--- config.mk ---
export PLATFORM = asap7
export DESIGN_NAME = model_offset_ctrl
export DESIGN_NICKNAME = d
export VERILOG_FILES = /design/src/rtl/model_offset_ctrl.sv
export SDC_FILE = /design/constraint.sdc
export NUM_CORES = 1
export LEC_CHECK = 0
export BUFFER_PORTS_ARGS = -buffer_cell BUFx2_ASAP7_75t_R
export CAP_MARGIN = 25
export CORE_MARGIN = 1.5
export CORE_UTILIZATION = 56
export CORNER = TC
export DETAILED_ROUTE_END_ITERATION = 6
export PLACE_DENSITY = 0.86
export SLEW_MARGIN = 10
export SYNTH_ARGS = -nofsm -noshare
export SYNTH_HDL_FRONTEND = slang
export SYNTH_SLANG_ARGS = --single-unit
--- constraint.sdc ---
# times in ps, capacitances in fF
create_clock -name clk -period 1640 [get_ports clk]
set_clock_uncertainty 20 [all_clocks]
set_input_delay 328 -clock clk [delete_from_list [all_inputs] [get_ports clk]]
set_output_delay 328 -clock clk [all_outputs]
set_load 1 [all_outputs]
--- src/rtl/model_offset_ctrl.sv ---
// Per-model X/Y/Z offset controller: tick-paced jog moves plus a three-state snapshot FSM.
// Optional saturation of X/Z at +/-LIMIT is enabled by defining MODEL_OFFSET_CLAMP_EN.
`timescale 1ns/1ps
module model_offset_ctrl #(
  parameter  int NUM_MODELS = 2,
  parameter  int FIXED_W    = 32,
  parameter  int FRAC_BITS  = 16,
  parameter  int TICK_BITS  = 21,
  parameter  int Y_INIT     = 11,
  parameter  int LIMIT      = 64,
  localparam int SEL_W      = (NUM_MODELS > 1) ? $clog2(NUM_MODELS) : 1,
  localparam int OUT_W      = 3 * FIXED_W * NUM_MODELS
) (
  input  logic             clk,
  input  logic             reset,
  input  logic             up,
  input  logic             down,
  input  logic             left,
  input  logic             right,
  input  logic [SEL_W-1:0] sel,
  input  logic             strobe,
  output logic [OUT_W-1:0] offset,
  output logic [OUT_W-1:0] snap_offset,
  output logic             busy,
  output logic             valid
);

  localparam logic [FIXED_W-1:0] ONE_FX = FIXED_W'(1) << FRAC_BITS;
  localparam logic [FIXED_W-1:0] Y_FX   = FIXED_W'(Y_INIT) << FRAC_BITS;
  localparam logic signed [FIXED_W:0] LIM_P = (FIXED_W+1)'(LIMIT) << FRAC_BITS;
  localparam logic signed [FIXED_W:0] LIM_N = -LIM_P;
`ifdef MODEL_OFFSET_CLAMP_EN
  localparam bit CLAMP_EN = 1'b1;
`else
  localparam bit CLAMP_EN = 1'b0;
`endif

  typedef enum logic [1:0] {
    IDLE    = 2'd0,
    CAPTURE = 2'd1,
    DONE    = 2'd2
  } state_e;

  // One jog step on one axis; inc wins over dec. The sum is kept one bit wider so the
  // saturating build can see an overflow before truncation.
  function automatic logic [FIXED_W-1:0] step_axis(input logic [FIXED_W-1:0] v,
                                                   input logic inc, input logic dec);
    logic [FIXED_W-1:0]      delta;
    logic signed [FIXED_W:0] sum;
    logic [FIXED_W-1:0]      res;
    if (inc)      delta = ONE_FX;
    else if (dec) delta = -ONE_FX;
    else          delta = '0;
    sum = $signed({v[FIXED_W-1], v}) + $signed({delta[FIXED_W-1], delta});
    if (CLAMP_EN && (sum > LIM_P))      res = LIM_P[FIXED_W-1:0];
    else if (CLAMP_EN && (sum < LIM_N)) res = LIM_N[FIXED_W-1:0];
    else                                res = sum[FIXED_W-1:0];
    return res;
  endfunction

  logic [TICK_BITS-1:0] cnt_q, cnt_d;
  logic                 tick_s;
  logic [FIXED_W-1:0]   x_q [NUM_MODELS];
  logic [FIXED_W-1:0]   x_d [NUM_MODELS];
  logic [FIXED_W-1:0]   z_q [NUM_MODELS];
  logic [FIXED_W-1:0]   z_d [NUM_MODELS];
  logic [FIXED_W-1:0]   snap_x_q [NUM_MODELS];
  logic [FIXED_W-1:0]   snap_x_d [NUM_MODELS];
  logic [FIXED_W-1:0]   snap_z_q [NUM_MODELS];
  logic [FIXED_W-1:0]   snap_z_d [NUM_MODELS];
  state_e               state_q, state_d;
  logic                 busy_q, busy_d;
  logic                 valid_q, valid_d;

  // Free-running tick divider and per-model jog update.
  always_comb begin
    cnt_d  = cnt_q + TICK_BITS'(1);
    tick_s = &cnt_q;
    for (int m = 0; m < NUM_MODELS; m++) begin
      x_d[m] = x_q[m];
      z_d[m] = z_q[m];
      if (tick_s && (int'(sel) < NUM_MODELS) && (int'(sel) == m)) begin
        x_d[m] = step_axis(x_q[m], left, right);
        z_d[m] = step_axis(z_q[m], up, down);
      end else begin
        x_d[m] = x_q[m];
        z_d[m] = z_q[m];
      end
    end
  end

  // Snapshot FSM; CAPTURE samples the registered offsets, so a concurrent tick is excluded.
  always_comb begin
    state_d = state_q;
    for (int m = 0; m < NUM_MODELS; m++) begin
      snap_x_d[m] = snap_x_q[m];
      snap_z_d[m] = snap_z_q[m];
    end
    case (state_q)
      IDLE: begin
        if (strobe) state_d = CAPTURE;
        else        state_d = IDLE;
      end
      CAPTURE: begin
        state_d = DONE;
        for (int m = 0; m < NUM_MODELS; m++) begin
          snap_x_d[m] = x_q[m];
          snap_z_d[m] = z_q[m];
        end
      end
      DONE:    state_d = IDLE;
      default: state_d = IDLE;
    endcase
    busy_d  = (state_d != IDLE);
    valid_d = (state_d == DONE);
  end

  // State registers.
  always_ff @(posedge clk or posedge reset) begin
    if (reset) begin
      cnt_q   <= '0;
      state_q <= IDLE;
      busy_q  <= 1'b0;
      valid_q <= 1'b0;
      for (int m = 0; m < NUM_MODELS; m++) begin
        x_q[m]      <= '0;
        z_q[m]      <= '0;
        snap_x_q[m] <= '0;
        snap_z_q[m] <= '0;
      end
    end else begin
      cnt_q   <= cnt_d;
      state_q <= state_d;
      busy_q  <= busy_d;
      valid_q <= valid_d;
      for (int m = 0; m < NUM_MODELS; m++) begin
        x_q[m]      <= x_d[m];
        z_q[m]      <= z_d[m];
        snap_x_q[m] <= snap_x_d[m];
        snap_z_q[m] <= snap_z_d[m];
      end
    end
  end

  // Pack X,Y,Z per model; Y never moves so it is a constant field.
  always_comb begin
    offset      = '0;
    snap_offset = '0;
    for (int m = 0; m < NUM_MODELS; m++) begin
      offset[m*3*FIXED_W +: FIXED_W]                 = x_q[m];
      offset[m*3*FIXED_W + FIXED_W +: FIXED_W]       = Y_FX;
      offset[m*3*FIXED_W + 2*FIXED_W +: FIXED_W]     = z_q[m];
      snap_offset[m*3*FIXED_W +: FIXED_W]             = snap_x_q[m];
      snap_offset[m*3*FIXED_W + FIXED_W +: FIXED_W]   = Y_FX;
      snap_offset[m*3*FIXED_W + 2*FIXED_W +: FIXED_W] = snap_z_q[m];
    end
  end

  assign busy  = busy_q;
  assign valid = valid_q;

endmodule

Yosys cells after proc, flatten, opt, wreduce, memory -nomap -nowiden
Index checks and enable logic that the tools add are counted.
Storage, ports and cells
  flip-flop bits (word level): 281
  bits in latches: 0
  memory bits (writable): 0
  bits in read-only memories: 0
  output and inout bits: 386
  word-level logic and storage cells: 35
  memories kept: 0
Cells by class
  add/subtract/negate cells: 5
  multiply operators: 0
  divide/modulo/power cells: 0
  $lt $le $gt $ge: 0
  equality and inequality tests: 2
  shift operators: 0
  multiplexer cells: 10
  bitwise logic cells: 1
  reductions and logical operators: 5
Operators by type and width (number)
  32-bit two-way mux: 8
  32-bit adder: 4
  21-bit by 1-bit adder with 21-bit output, second input constant: 1
  21-bit AND reduction: 1
  2-bit case mux with 2 select lines: 1
  2-bit by 1-bit equality test with 1-bit output, second input constant: 1
  2-bit equality test, second input constant: 1
  1-bit logical AND: 2
  2-bit logical NOT: 1
  2-bit nonzero test: 1
  1-bit two-way mux: 1
  1-bit inverter: 1

Logic depth before layout (Yosys ltp)
Gate-level depths: netlist of run 1.
  word-level depth: 4
  gate-level depth with buffers: 12

Worst setup path before layout of run 1
OpenSTA, ideal clock, no wires.
  kind: input -> register
  start: input down
  end: register z_q, in the netlist offset[186]
  data arrival time: 701.5 ps
  required time: 1601.1 ps
  path slack: 899.6 ps
  cell stages on the path: 12
  path through: BUFx2 AND2x2 INVx1 BUFx2 BUFx2 FAx1 INVx1 OA33x2 OA21x2 OA211x2 OA21x2 XNOR2x2
On the way
  word-level cells in the longest chain between the ends: 4
Ends and longest elaborated chain
  start, declared: RTL line 17  | input logic down,
  32-bit two-way mux: RTL line 52  | else if (dec) delta = -ONE_FX;
  32-bit two-way mux: RTL line 51  | if (inc) delta = ONE_FX;
  32-bit two-way mux: RTL line 82  | if (tick_s && (int'(sel) < NUM_MODELS) && (int'(sel) == m)) begin
  32-bit adder: RTL line 54  | sum = $signed({v[FIXED_W-1], v}) + $signed({delta[FIXED_W-1], delta});
  end signal, assigned by index: RTL line 138  | z_q[m] <= z_d[m];
  end, declared: RTL line 65  | logic [FIXED_W-1:0] z_q [NUM_MODELS];
Every way passes these cells. The select of a mux whose other input is x is not followed.
A chain may end at the register's enable or synchronous reset.

Worst setup path in the final report of run 1
  start: input up
  end: register z_q, in the netlist offset[86]
On the way
  word-level cells in the longest chain between the ends: 3
Ends and longest elaborated chain
  start, declared: RTL line 16  | input logic up,
  32-bit two-way mux: RTL line 51
  32-bit two-way mux: RTL line 82
  32-bit adder: RTL line 54
Every way passes these cells. The select of a mux whose other input is x is not followed.

==> impl_metrics.env, run 1 <==
export IMPL_outcome="finished, final reports clean"
export IMPL_grt_first_pass_wirelength_microns=5360
export IMPL_end_kind="flop"
export IMPL_start_kind="primary input"
export IMPL_vias_per_cell=7.10
export IMPL_cts_tree="done"
export IMPL_ctsResizeCount=0
export IMPL_reg2reg_depth=6
export IMPL_root_buffer="BUFx4"
export IMPL_wl_per_cell_microns=2.17
export IMPL_min_path_cells=0
export IMPL_fmaxAchievable_mhz=1100
export IMPL_cts_made_buffers=17
export IMPL_period_share=0.554
export IMPL_drc=0
export IMPL_min_delay_start="cnt_q[0]$_DFF_PP0_"
export IMPL_fin_setup_tns_ps=0
export IMPL_irDropWorstVdd_mv=0.708
export IMPL_hpwl_microns=2650
export IMPL_worstHoldPathType="flop to flop"
export IMPL_ys_warn_count=1
export IMPL_reg2reg_from="cnt_q[0]$_DFF_PP0_"
export IMPL_drive_above_1_share=0.286
export IMPL_setup_viol=0
export IMPL_die_area_sq_um=398
export IMPL_first_iter_violations=280
export IMPL_row_count=62
export IMPL_syn_to_final_growth_pct=7.86
export IMPL_portBuffers=137
export IMPL_cts_hold_buf=0
export IMPL_crit_required_ps=1683
export IMPL_nets=1524
export IMPL_crit_type="primary input to flop"
export IMPL_fp_dieW_microns=19.9
export IMPL_cts_htree_levels=4
export IMPL_worst_pin_slew_ps=266
export IMPL_drtAntennaViolNets=0
export IMPL_path_clk_slew_ps=18
export IMPL_fin_crit_ps=908
export IMPL_drt_pre_antenna_iters=5
export IMPL_maxCapViolCount=0
export IMPL_holdPathEnd="cnt_q[0]$_DFF_PP0_"
export IMPL_final_common_cell="TIELOx1"
export IMPL_crit_arrival_ps=951
export IMPL_ys_ff_latch=152
export IMPL_grt_setup_unrepaired="no"
export IMPL_mostFrequentLayoutCells="TIELOx1 (244), TIEHIx1 (164), DFFASRHQNx1 (152)"
export IMPL_reg2reg_slack_ps=1157
export IMPL_final_cells=1649
export IMPL_grt_pass1_vias=10400
export IMPL_total_power_uw=312
export IMPL_p_leak_uw=0.119
export IMPL_synth_area_sq_um=161
export IMPL_pin_count=394
export IMPL_r2r_end="offset[94]$_DFFE_PP0P_"
export IMPL_place_gp_congestion=0.574
export IMPL_start_util=0.568
export IMPL_grt_max_degree=77
export IMPL_coreArea_sq_um=283
export IMPL_cts_setup_buffers=0
export IMPL_hold_violations=0
export IMPL_grt_overflow_total=0
export IMPL_crit_fanout=40
export IMPL_n_antenna_cell=0
export IMPL_finalCoreUtilization=0.613
export IMPL_post_place_ws_ps=663
export IMPL_power_density_nw_per_um2=1800
export IMPL_cts_max_path_buffers=2
export IMPL_max_slew_margin_rel=0.170
export IMPL_clk_latency_ps=89
export IMPL_synth_cell_types=39
export IMPL_slew_viol_final=0
export IMPL_syn_inst=1289
export IMPL_vias=11700
export IMPL_cts_num_sinks=152
export IMPL_dp_cells=1617
export IMPL_final_setup_worst_slack_ps=732
export IMPL_avgSynthCellArea_sq_um=0.125
export IMPL_grt_usage=0.104
export IMPL_ys_seq_area_frac=0.359
export IMPL_totalWireLength_microns=3590
export IMPL_die_h_microns=19.9
## layout make-up
cell class                      count  area (sq um)
Fill cell                        1444           110
Multi-Input combinational cell    638          71.0
Sequential cell                   152          57.6
Tie cell                          408          17.8
Timing Repair Buffer              143          11.0
Inverter                          152          6.71
Clock buffer                       19          3.75
Tap cell                          124          3.62
Clock inverter                     13          1.79
## synthesized netlist by cell type (all sizes together)
library cell	number	area, sq um
DFFASRHQN	152	57.6
AND2	39	3.41
AO211	7	1.63
OA31	2	0.437
OA21	88	8.98
AO32	3	0.350
AND4	47	4.80
NAND2	25	2.19
XOR2	11	1.76
OR3	116	10.1
AO221	4	0.583
NAND3	8	1.28
OAI21	13	1.52
OR4	26	2.65
AOI221	1	0.204
BUF	345	25.3
XNOR2	74	12.0
NOR2	14	1.22
TIELO	1	0.0437
TIEHI	1	0.0437
AOI21	3	0.350
AND3	31	2.71
OA211	14	1.63
AO21	36	3.15
FA	4	0.816
INV	152	6.65
OR2	20	1.75
AND5	5	0.583
AO22	8	1.05
NOR3	8	1.28
AOI211	6	1.05
AOI22	3	0.437
OA22	6	0.875
OR5	11	1.28
AO31	2	0.467
OA33	3	0.437
## kinds of logic after synthesis
family,Yosys count,share of synthesized area
buffers and inverters,497,0.199
AND/OR/NAND/NOR,350,0.207
AO/OA/AOI/OAI,199,0.144
flip-flops,152,0.359
XOR/XNOR,85,0.0855
adder cells (fa/ha/maj),4,0.00508
other,2,0.000544
## critical path, cell delays in order
cell	delay, ps
BUFx2	33
INVx1	46
AND2x2	105
INVx1	142
FAx1	85
INVx1	41
OA33x2	45
OAI21x1	18
XNOR2x2	46
AND2x2	21
XNOR2x2	29
## routing by layer
layer  wire, microns  GRT usage
M7                 0          0
M4               484     0.0370
M3              1700      0.208
M2              1200      0.235
M5               205     0.0320
M6                 0          0
## how the worst max path moves through the flow
stage | cells past startpoint | slack (ps) | to | from
6_report | 11 | 732 | offset[86]$_DFFE_PP0P_ | up
5_1_grt | 11 | 716 | offset[86]$_DFFE_PP0P_ | up
4_1_cts | 11 | 744 | offset[86]$_DFFE_PP0P_ | up
3_5_place_dp | 11 | 663 | offset[86]$_DFFE_PP0P_ | up
3_3_place_gp | 12 | 676 | offset[126]$_DFFE_PP0P_ | left
2_1_floorplan | 1 | 880 | busy$_DFF_PP0_ | reset
## state kept, by name, summed over array words and instances, names as in the netlist
register,count
cnt_q,21
offset,64
state_q,2
snap_offset,64
busy,1
## power by group
part           switching (uW)  leakage, uW  internal, uW
registers                10.6       0.0277           112
clock network            49.9      0.00730          52.2
logic                    47.1       0.0843          40.0
## metrics by stage
| step | hold slack, ps | instance area (sq um) |
|---|---|---|
| after CTS | 41.7 | 173 |
| after global placement | 38.1 | 167 |
| final | 41.6 | 173 |
| after detailed placement | 38.4 | 168 |
| after floorplan | 35.5 | 178 |
| after global routing | 42.7 | 173 |
Power figures use the tool's default switching activity.
==> inputs of run 2 (changes only) <==
--- a/config.mk
+++ b/config.mk
@@ -8,10 +8,10 @@
 export BUFFER_PORTS_ARGS = -buffer_cell BUFx2_ASAP7_75t_R
 export CAP_MARGIN = 25
 export CORE_MARGIN = 1.5
-export CORE_UTILIZATION = 56
+export CORE_UTILIZATION = 54
 export CORNER = TC
 export DETAILED_ROUTE_END_ITERATION = 6
-export PLACE_DENSITY = 0.86
+export PLACE_DENSITY = 0.84
 export SLEW_MARGIN = 10
 export SYNTH_ARGS = -nofsm -noshare
 export SYNTH_HDL_FRONTEND = slang
==> constraint.sdc (replaced) <==
# times in ps, capacitances in fF
create_clock -name clk -period 860 [get_ports clk]
set_clock_uncertainty 20 [all_clocks]
set_input_delay 172 -clock clk [delete_from_list [all_inputs] [get_ports clk]]
set_output_delay 172 -clock clk [all_outputs]
set_load 1 [all_outputs]
==> run 2 against run 1 <==
Compared with the run above: worst hold slack improved by 0.50 ps; highest routed layer unchanged; final cell count is 0.24% higher; critical endpoint is now offset[126]$_DFFE_PP0P_; critical path type unchanged; final area fell by 0.49%; core utilization decreased by 2.4 points; first-iteration DRC count up 28%.
==> impl_metrics.env, run 2 (synthesized netlist as in run 1, its figures left out) <==
export IMPL_r2r_end="offset[94]$_DFFE_PP0P_"
export IMPL_portBuffers=137
export IMPL_pin_count=394
export IMPL_layout_area_seq_sq_um=57.6
export IMPL_nets=1526
export IMPL_grt_overflow_total=0
export IMPL_cts_hold_buf=0
export IMPL_p_leak_uw=0.119
export IMPL_reg2reg_depth=6
export IMPL_fin_crit_ps=653
export IMPL_outcome="finished, final reports clean"
export IMPL_cts_num_sinks=152
export IMPL_cts_made_buffers=17
export IMPL_drtAntennaViolNets=0
export IMPL_grt_usage=0.102
export IMPL_power_density_nw_per_um2=3390
export IMPL_totalWireLength_microns=3580
export IMPL_fmaxAchievable_mhz=1530
export IMPL_finalInstanceArea_sq_um=172
export IMPL_n_antenna_cell=0
export IMPL_holdWs_ps=42.1
export IMPL_cp_slowest_cell="INVx1"
export IMPL_root_buffer="BUFx4"
export IMPL_drive_above_1_share=0.287
export IMPL_power_switching_uw=200
export IMPL_cpPeakStageDelay_ps=79
export IMPL_syn_to_final_growth_pct=7.33
export IMPL_maxCapViolCount=0
export IMPL_reg2reg_slack_ps=378
export IMPL_worst_pin_slew_ps=245
export IMPL_fp_dieW_microns=20.3
export IMPL_crit_top_cell="INVx1"
export IMPL_drt_pre_antenna_iters=4
export IMPL_end_kind="flop"
export IMPL_start_util=0.548
export IMPL_worstPathBufferInverterCount=5
export IMPL_grt_setup_unrepaired="no"
export IMPL_die_area_sq_um=410
export IMPL_max_slew_margin_rel=0.233
export IMPL_crit_type="primary input to flop"
export IMPL_fillCellCount=1528
export IMPL_p_int_uw=385
export IMPL_crit_required_ps=911
export IMPL_crit_fanout=30
export IMPL_critPathCapture="offset[126]$_DFFE_PP0P_"
export IMPL_setup_viol=0
export IMPL_p_comb_frac=0.283
export IMPL_crit_family="buffers and inverters"
export IMPL_grt_pass1_vias=10400
export IMPL_reg2reg_from="cnt_q[0]$_DFF_PP0_"
export IMPL_vias_per_cell=6.97
export IMPL_place_gp_congestion=0.561
export IMPL_mostFrequentLayoutCells="TIELOx1 (244), TIEHIx1 (164), DFFASRHQNx1 (152)"
export IMPL_cts_setup_buffers=0
export IMPL_p_seq_frac=0.399
export IMPL_cts_tree="done"
export IMPL_final_common_cell="TIELOx1"
export IMPL_hold_violations=0
export IMPL_row_count=63
export IMPL_crit_arrival_ps=704
export IMPL_crit_chain="BUFx2, INVx1, AND2x2, INVx1, BUFx3, FAx1, INVx1, OR5x1, OA211x2, OA31x2, OR3x1, OA211x2"
export IMPL_fin_setup_tns_ps=0
export IMPL_grt_max_degree=114
export IMPL_multi_input_area_sq_um=71.0
export IMPL_first_iter_violations=359
export IMPL_worst_path_stages=12
export IMPL_p_clk_frac=0.319
export IMPL_sw_frac_of_total=0.342
export IMPL_wl_per_cell_microns=2.16
export IMPL_hpwl_microns=2640
export IMPL_worstHoldPathType="flop to flop"
export IMPL_dp_cells=1621
export IMPL_irDropWorstVdd_mv=1.40
export IMPL_start_kind="primary input"
export IMPL_drc=0
export IMPL_cts_max_path_buffers=2
export IMPL_worstSetupStartpoint="left"
export IMPL_period_share=0.759
export IMPL_placed_cell_area_sq_um=168
export IMPL_clk_latency_ps=89
export IMPL_vias=11500
export IMPL_die_h_microns=20.3
export IMPL_ctsResizeCount=0
export IMPL_final_cells=1653
export IMPL_grt_first_pass_wirelength_microns=5490
export IMPL_total_power_uw=585
export IMPL_cts_htree_levels=4
export IMPL_slew_viol_final=0
export IMPL_coreArea_sq_um=293
export IMPL_path_clk_slew_ps=16
[run 2: changes by cell type in the layout (fill, tap and decap cells not counted)]
cell / delta
BUFx3: +3
BUFx2: +2
INVx5: -1
CKINVDCx5p33: -1
BUFx8: -1
BUFx16f: -2
INVx6: -1
INVx3: +1
CKINVDCx6p67: -1
BUFx6f: +1
INVx4: +2
[run 2: stage by stage]
stage	setup WS, ps	util
2_1_floorplan	256	-
3_3_place_gp	137	0.572
5_1_grt	198	0.589
3_5_place_dp	132	0.572
4_1_cts	214	0.589
6_report	207	0.589
[run 2: worst min-delay path by stage]
stage	cells after the start	startpoint	to	slack [ps]
3_5_place_dp	0	cnt_q[0]$_DFF_PP0_	cnt_q[0]$_DFF_PP0_	39
3_3_place_gp	0	cnt_q[0]$_DFF_PP0_	cnt_q[0]$_DFF_PP0_	37
5_1_grt	0	cnt_q[0]$_DFF_PP0_	cnt_q[0]$_DFF_PP0_	44
6_report	0	cnt_q[0]$_DFF_PP0_	cnt_q[0]$_DFF_PP0_	42
2_1_floorplan	0	cnt_q[0]$_DFF_PP0_	cnt_q[0]$_DFF_PP0_	36
4_1_cts	0	cnt_q[0]$_DFF_PP0_	cnt_q[0]$_DFF_PP0_	42
[run 2: final cells by class]
class,instances,area share
tap,126,0.0213
sequential,152,0.334
timing repair buffer,145,0.0623
tie,408,0.103
inverter,152,0.0389
clock buffer,20,0.0216
clock inverter,12,0.00668
multi-input combinational,638,0.412
[run 2: worst reg2reg max path: stages (launching register included)]
cell	delay, ps
DFFASRHQNx1	78
OR4x1	57
OR3x1	69
NOR3x1	128
AND4x1	63
AOI22x1	14
XNOR2x2	36
[run 2: routing by layer]
metal	track usage	vias to the layer above	share of wire	routed length, microns
M7	0	-	0	0
M2	0.233	6216	0.35	1230
M6	0	0	0	0
M1	-	4030	-	-
M4	0.0327	246	0.12	440
M3	0.200	1033	0.47	1690
M5	0.0337	0	0.059	210
[run 2: power groups by stage]
stage	Clock (uW)	Combinational, uW	Sequential [uW]
floorplan	0	150	229
global placement	0	162	237
detailed placement	0	164	237
CTS	187	165	233
global route	194	176	235
finish	186	165	233
==> inputs of run 3 (changes only) <==
==> constraint.sdc (replaced) <==
# times in ps, capacitances in fF
create_clock -name clk -period 660 [get_ports clk]
set_clock_uncertainty 20 [all_clocks]
set_input_delay 132 -clock clk [delete_from_list [all_inputs] [get_ports clk]]
set_output_delay 132 -clock clk [all_outputs]
set_load 1 [all_outputs]
==> run 3 against run 2 <==
Compared with the run above: die area is the same; via count barely moved; total power up 32%; global-route usage hardly changed; sequential power increased by 30%; critical path type unchanged; core utilization up 0.16 points; clock-buffer cell count is the same; final area up 0.27%.
==> impl_metrics.env, run 3 (synthesized netlist as in run 1, its figures left out) <==
export IMPL_outcome="finished, final reports clean"
export IMPL_crit_arrival_ps=572
export IMPL_p_clk_frac=0.326
export IMPL_first_iter_violations=284
export IMPL_worstHoldPathType="flop to flop"
export IMPL_vias=11500
export IMPL_crit_type="primary input to flop"
export IMPL_grt_setup_unrepaired="no"
export IMPL_fin_crit_ps=530
export IMPL_row_count=63
export IMPL_ctsResizeCount=0
export IMPL_place_gp_congestion=0.571
export IMPL_power_density_nw_per_um2=4460
export IMPL_coreArea_sq_um=293
export IMPL_power_switching_uw=260
export IMPL_die_h_microns=20.3
export IMPL_drc=0
export IMPL_syn_to_final_growth_pct=7.62
export IMPL_grt_max_degree=82
export IMPL_reg2reg_depth=6
export IMPL_wl_per_cell_microns=2.16
export IMPL_p_leak_uw=0.119
export IMPL_grt_first_pass_wirelength_microns=5490
export IMPL_min_path_cells=0
export IMPL_dr_wl_m3_microns=1710
export IMPL_die_area_sq_um=410
export IMPL_max_slew_margin_rel=0.290
export IMPL_reg2reg_from="cnt_q[0]$_DFF_PP0_"
export IMPL_drive_above_1_share=0.288
export IMPL_totalWireLength_microns=3580
export IMPL_grt_usage=0.102
export IMPL_setup_viol=0
export IMPL_maxCapViolCount=0
export IMPL_start_util=0.548
export IMPL_cts_max_path_buffers=2
export IMPL_cts_setup_buffers=0
export IMPL_grt_pass1_vias=10500
export IMPL_cts_htree_levels=4
export IMPL_fmaxAchievable_mhz=1890
export IMPL_sw_frac_of_total=0.337
export IMPL_clk_latency_ps=88
export IMPL_portBuffers=137
export IMPL_end_kind="flop"
export IMPL_fp_dieW_microns=20.3
export IMPL_root_buffer="BUFx4"
export IMPL_final_common_cell="TIELOx1"
export IMPL_drt_pre_antenna_iters=4
export IMPL_path_clk_slew_ps=18
export IMPL_mostFrequentLayoutCells="TIELOx1 (244), TIEHIx1 (164), DFFASRHQNx1 (152)"
export IMPL_cts_tree="done"
export IMPL_p_int_uw=511
export IMPL_finalCoreUtilization=0.590
export IMPL_cts_made_buffers=17
export IMPL_cts_num_sinks=152
export IMPL_start_kind="primary input"
export IMPL_fin_setup_tns_ps=0
export IMPL_crit_fanout=16
export IMPL_wl_m4_microns=442
export IMPL_nets=1529
export IMPL_p_seq_frac=0.394
export IMPL_min_delay_start="cnt_q[0]$_DFF_PP0_"
export IMPL_vias_per_cell=6.96
export IMPL_m2_length_microns=1220
export IMPL_irDropWorstVdd_mv=2.01
export IMPL_hpwl_microns=2650
export IMPL_n_antenna_cell=0
export IMPL_slew_viol_final=0
export IMPL_drtAntennaViolNets=0
export IMPL_crit_required_ps=702
export IMPL_period_share=0.804
export IMPL_p_comb_frac=0.280
export IMPL_worstSetupStartpoint="up"
export IMPL_pin_count=394
export IMPL_grt_overflow_total=0
export IMPL_worst_pin_slew_ps=227
export IMPL_hold_violations=0
export IMPL_cts_hold_buf=0
run 3: cell count changes in the layout (fill, tap and decap cells not counted):
| cell | before | now |
|---|---|---|
| BUFx2 | 139 | 137 |
| INVx3 | 2 | 3 |
| BUFx3 | 7 | 10 |
| INVx5 | 3 | 4 |
| INVx6 | 3 | 1 |
| BUFx10 | 17 | 19 |
run 3: power by group through the flow:
stage | logic [uW] | clock network, uW | registers, uW
finish | 216 | 251 | 304
global route | 230 | 262 | 306
CTS | 215 | 253 | 304
detailed placement | 214 | 0 | 309
global placement | 212 | 0 | 308
floorplan | 195 | 0 | 298
run 3: path summary, 6_finish.rpt:
check | slack, ps | endpoint
max | 130 | offset[186]$_DFFE_PP0P_
min | 42 | cnt_q[0]$_DFF_PP0_
max reg2reg | 205 | offset[123]$_DFFE_PP0P_
min reg2reg | 42 | cnt_q[0]$_DFF_PP0_
max in group asynchronous | 417 | snap_offset[179]$_DFFE_PP0P_
min in group asynchronous | 54 | offset[24]$_DFFE_PP0P_
run 3: cell type report:
class,instances,area [sq um]
tap,126,3.67
multi-input combinational,638,71.0
sequential,152,57.6
inverter,152,6.71
clock buffer,20,3.98
tie,408,17.8
clock inverter,12,1.09
fill,1493,120
timing repair buffer,148,11.0
run 3: critical path, stage by stage:
cell and delay [ps]:
BUFx2 34, INVx1 49, AND2x2 35, INVx1 52, FAx1 65, INVx1 39
OA33x2 46, OA21x2 27, OA211x2 34, OA21x2 25, XNOR2x2 28
run 3: routing by layer:
layer	GRT usage	up-vias
M7	0	-
M6	0	2
M5	0.0304	2
M4	0.0345	270
M3	0.204	1058
M2	0.229	6163
M1	-	4034
run 3: metrics by stage:
stage | power, uW | hold WS (ps) | setup slack (ps) | instances | area, sq um
after detailed placement | 523 | 39.0 | 57.1 | 1624 | 168
after global routing | 797 | 37.8 | 122 | 1656 | 173
final | 771 | 42.0 | 130 | 1656 | 173
after global placement | 520 | 37.4 | 68.4 | 1624 | 168
after floorplan | 493 | 35.5 | 95.6 | 1695 | 178
after CTS | 771 | 40.7 | 140 | 1656 | 173
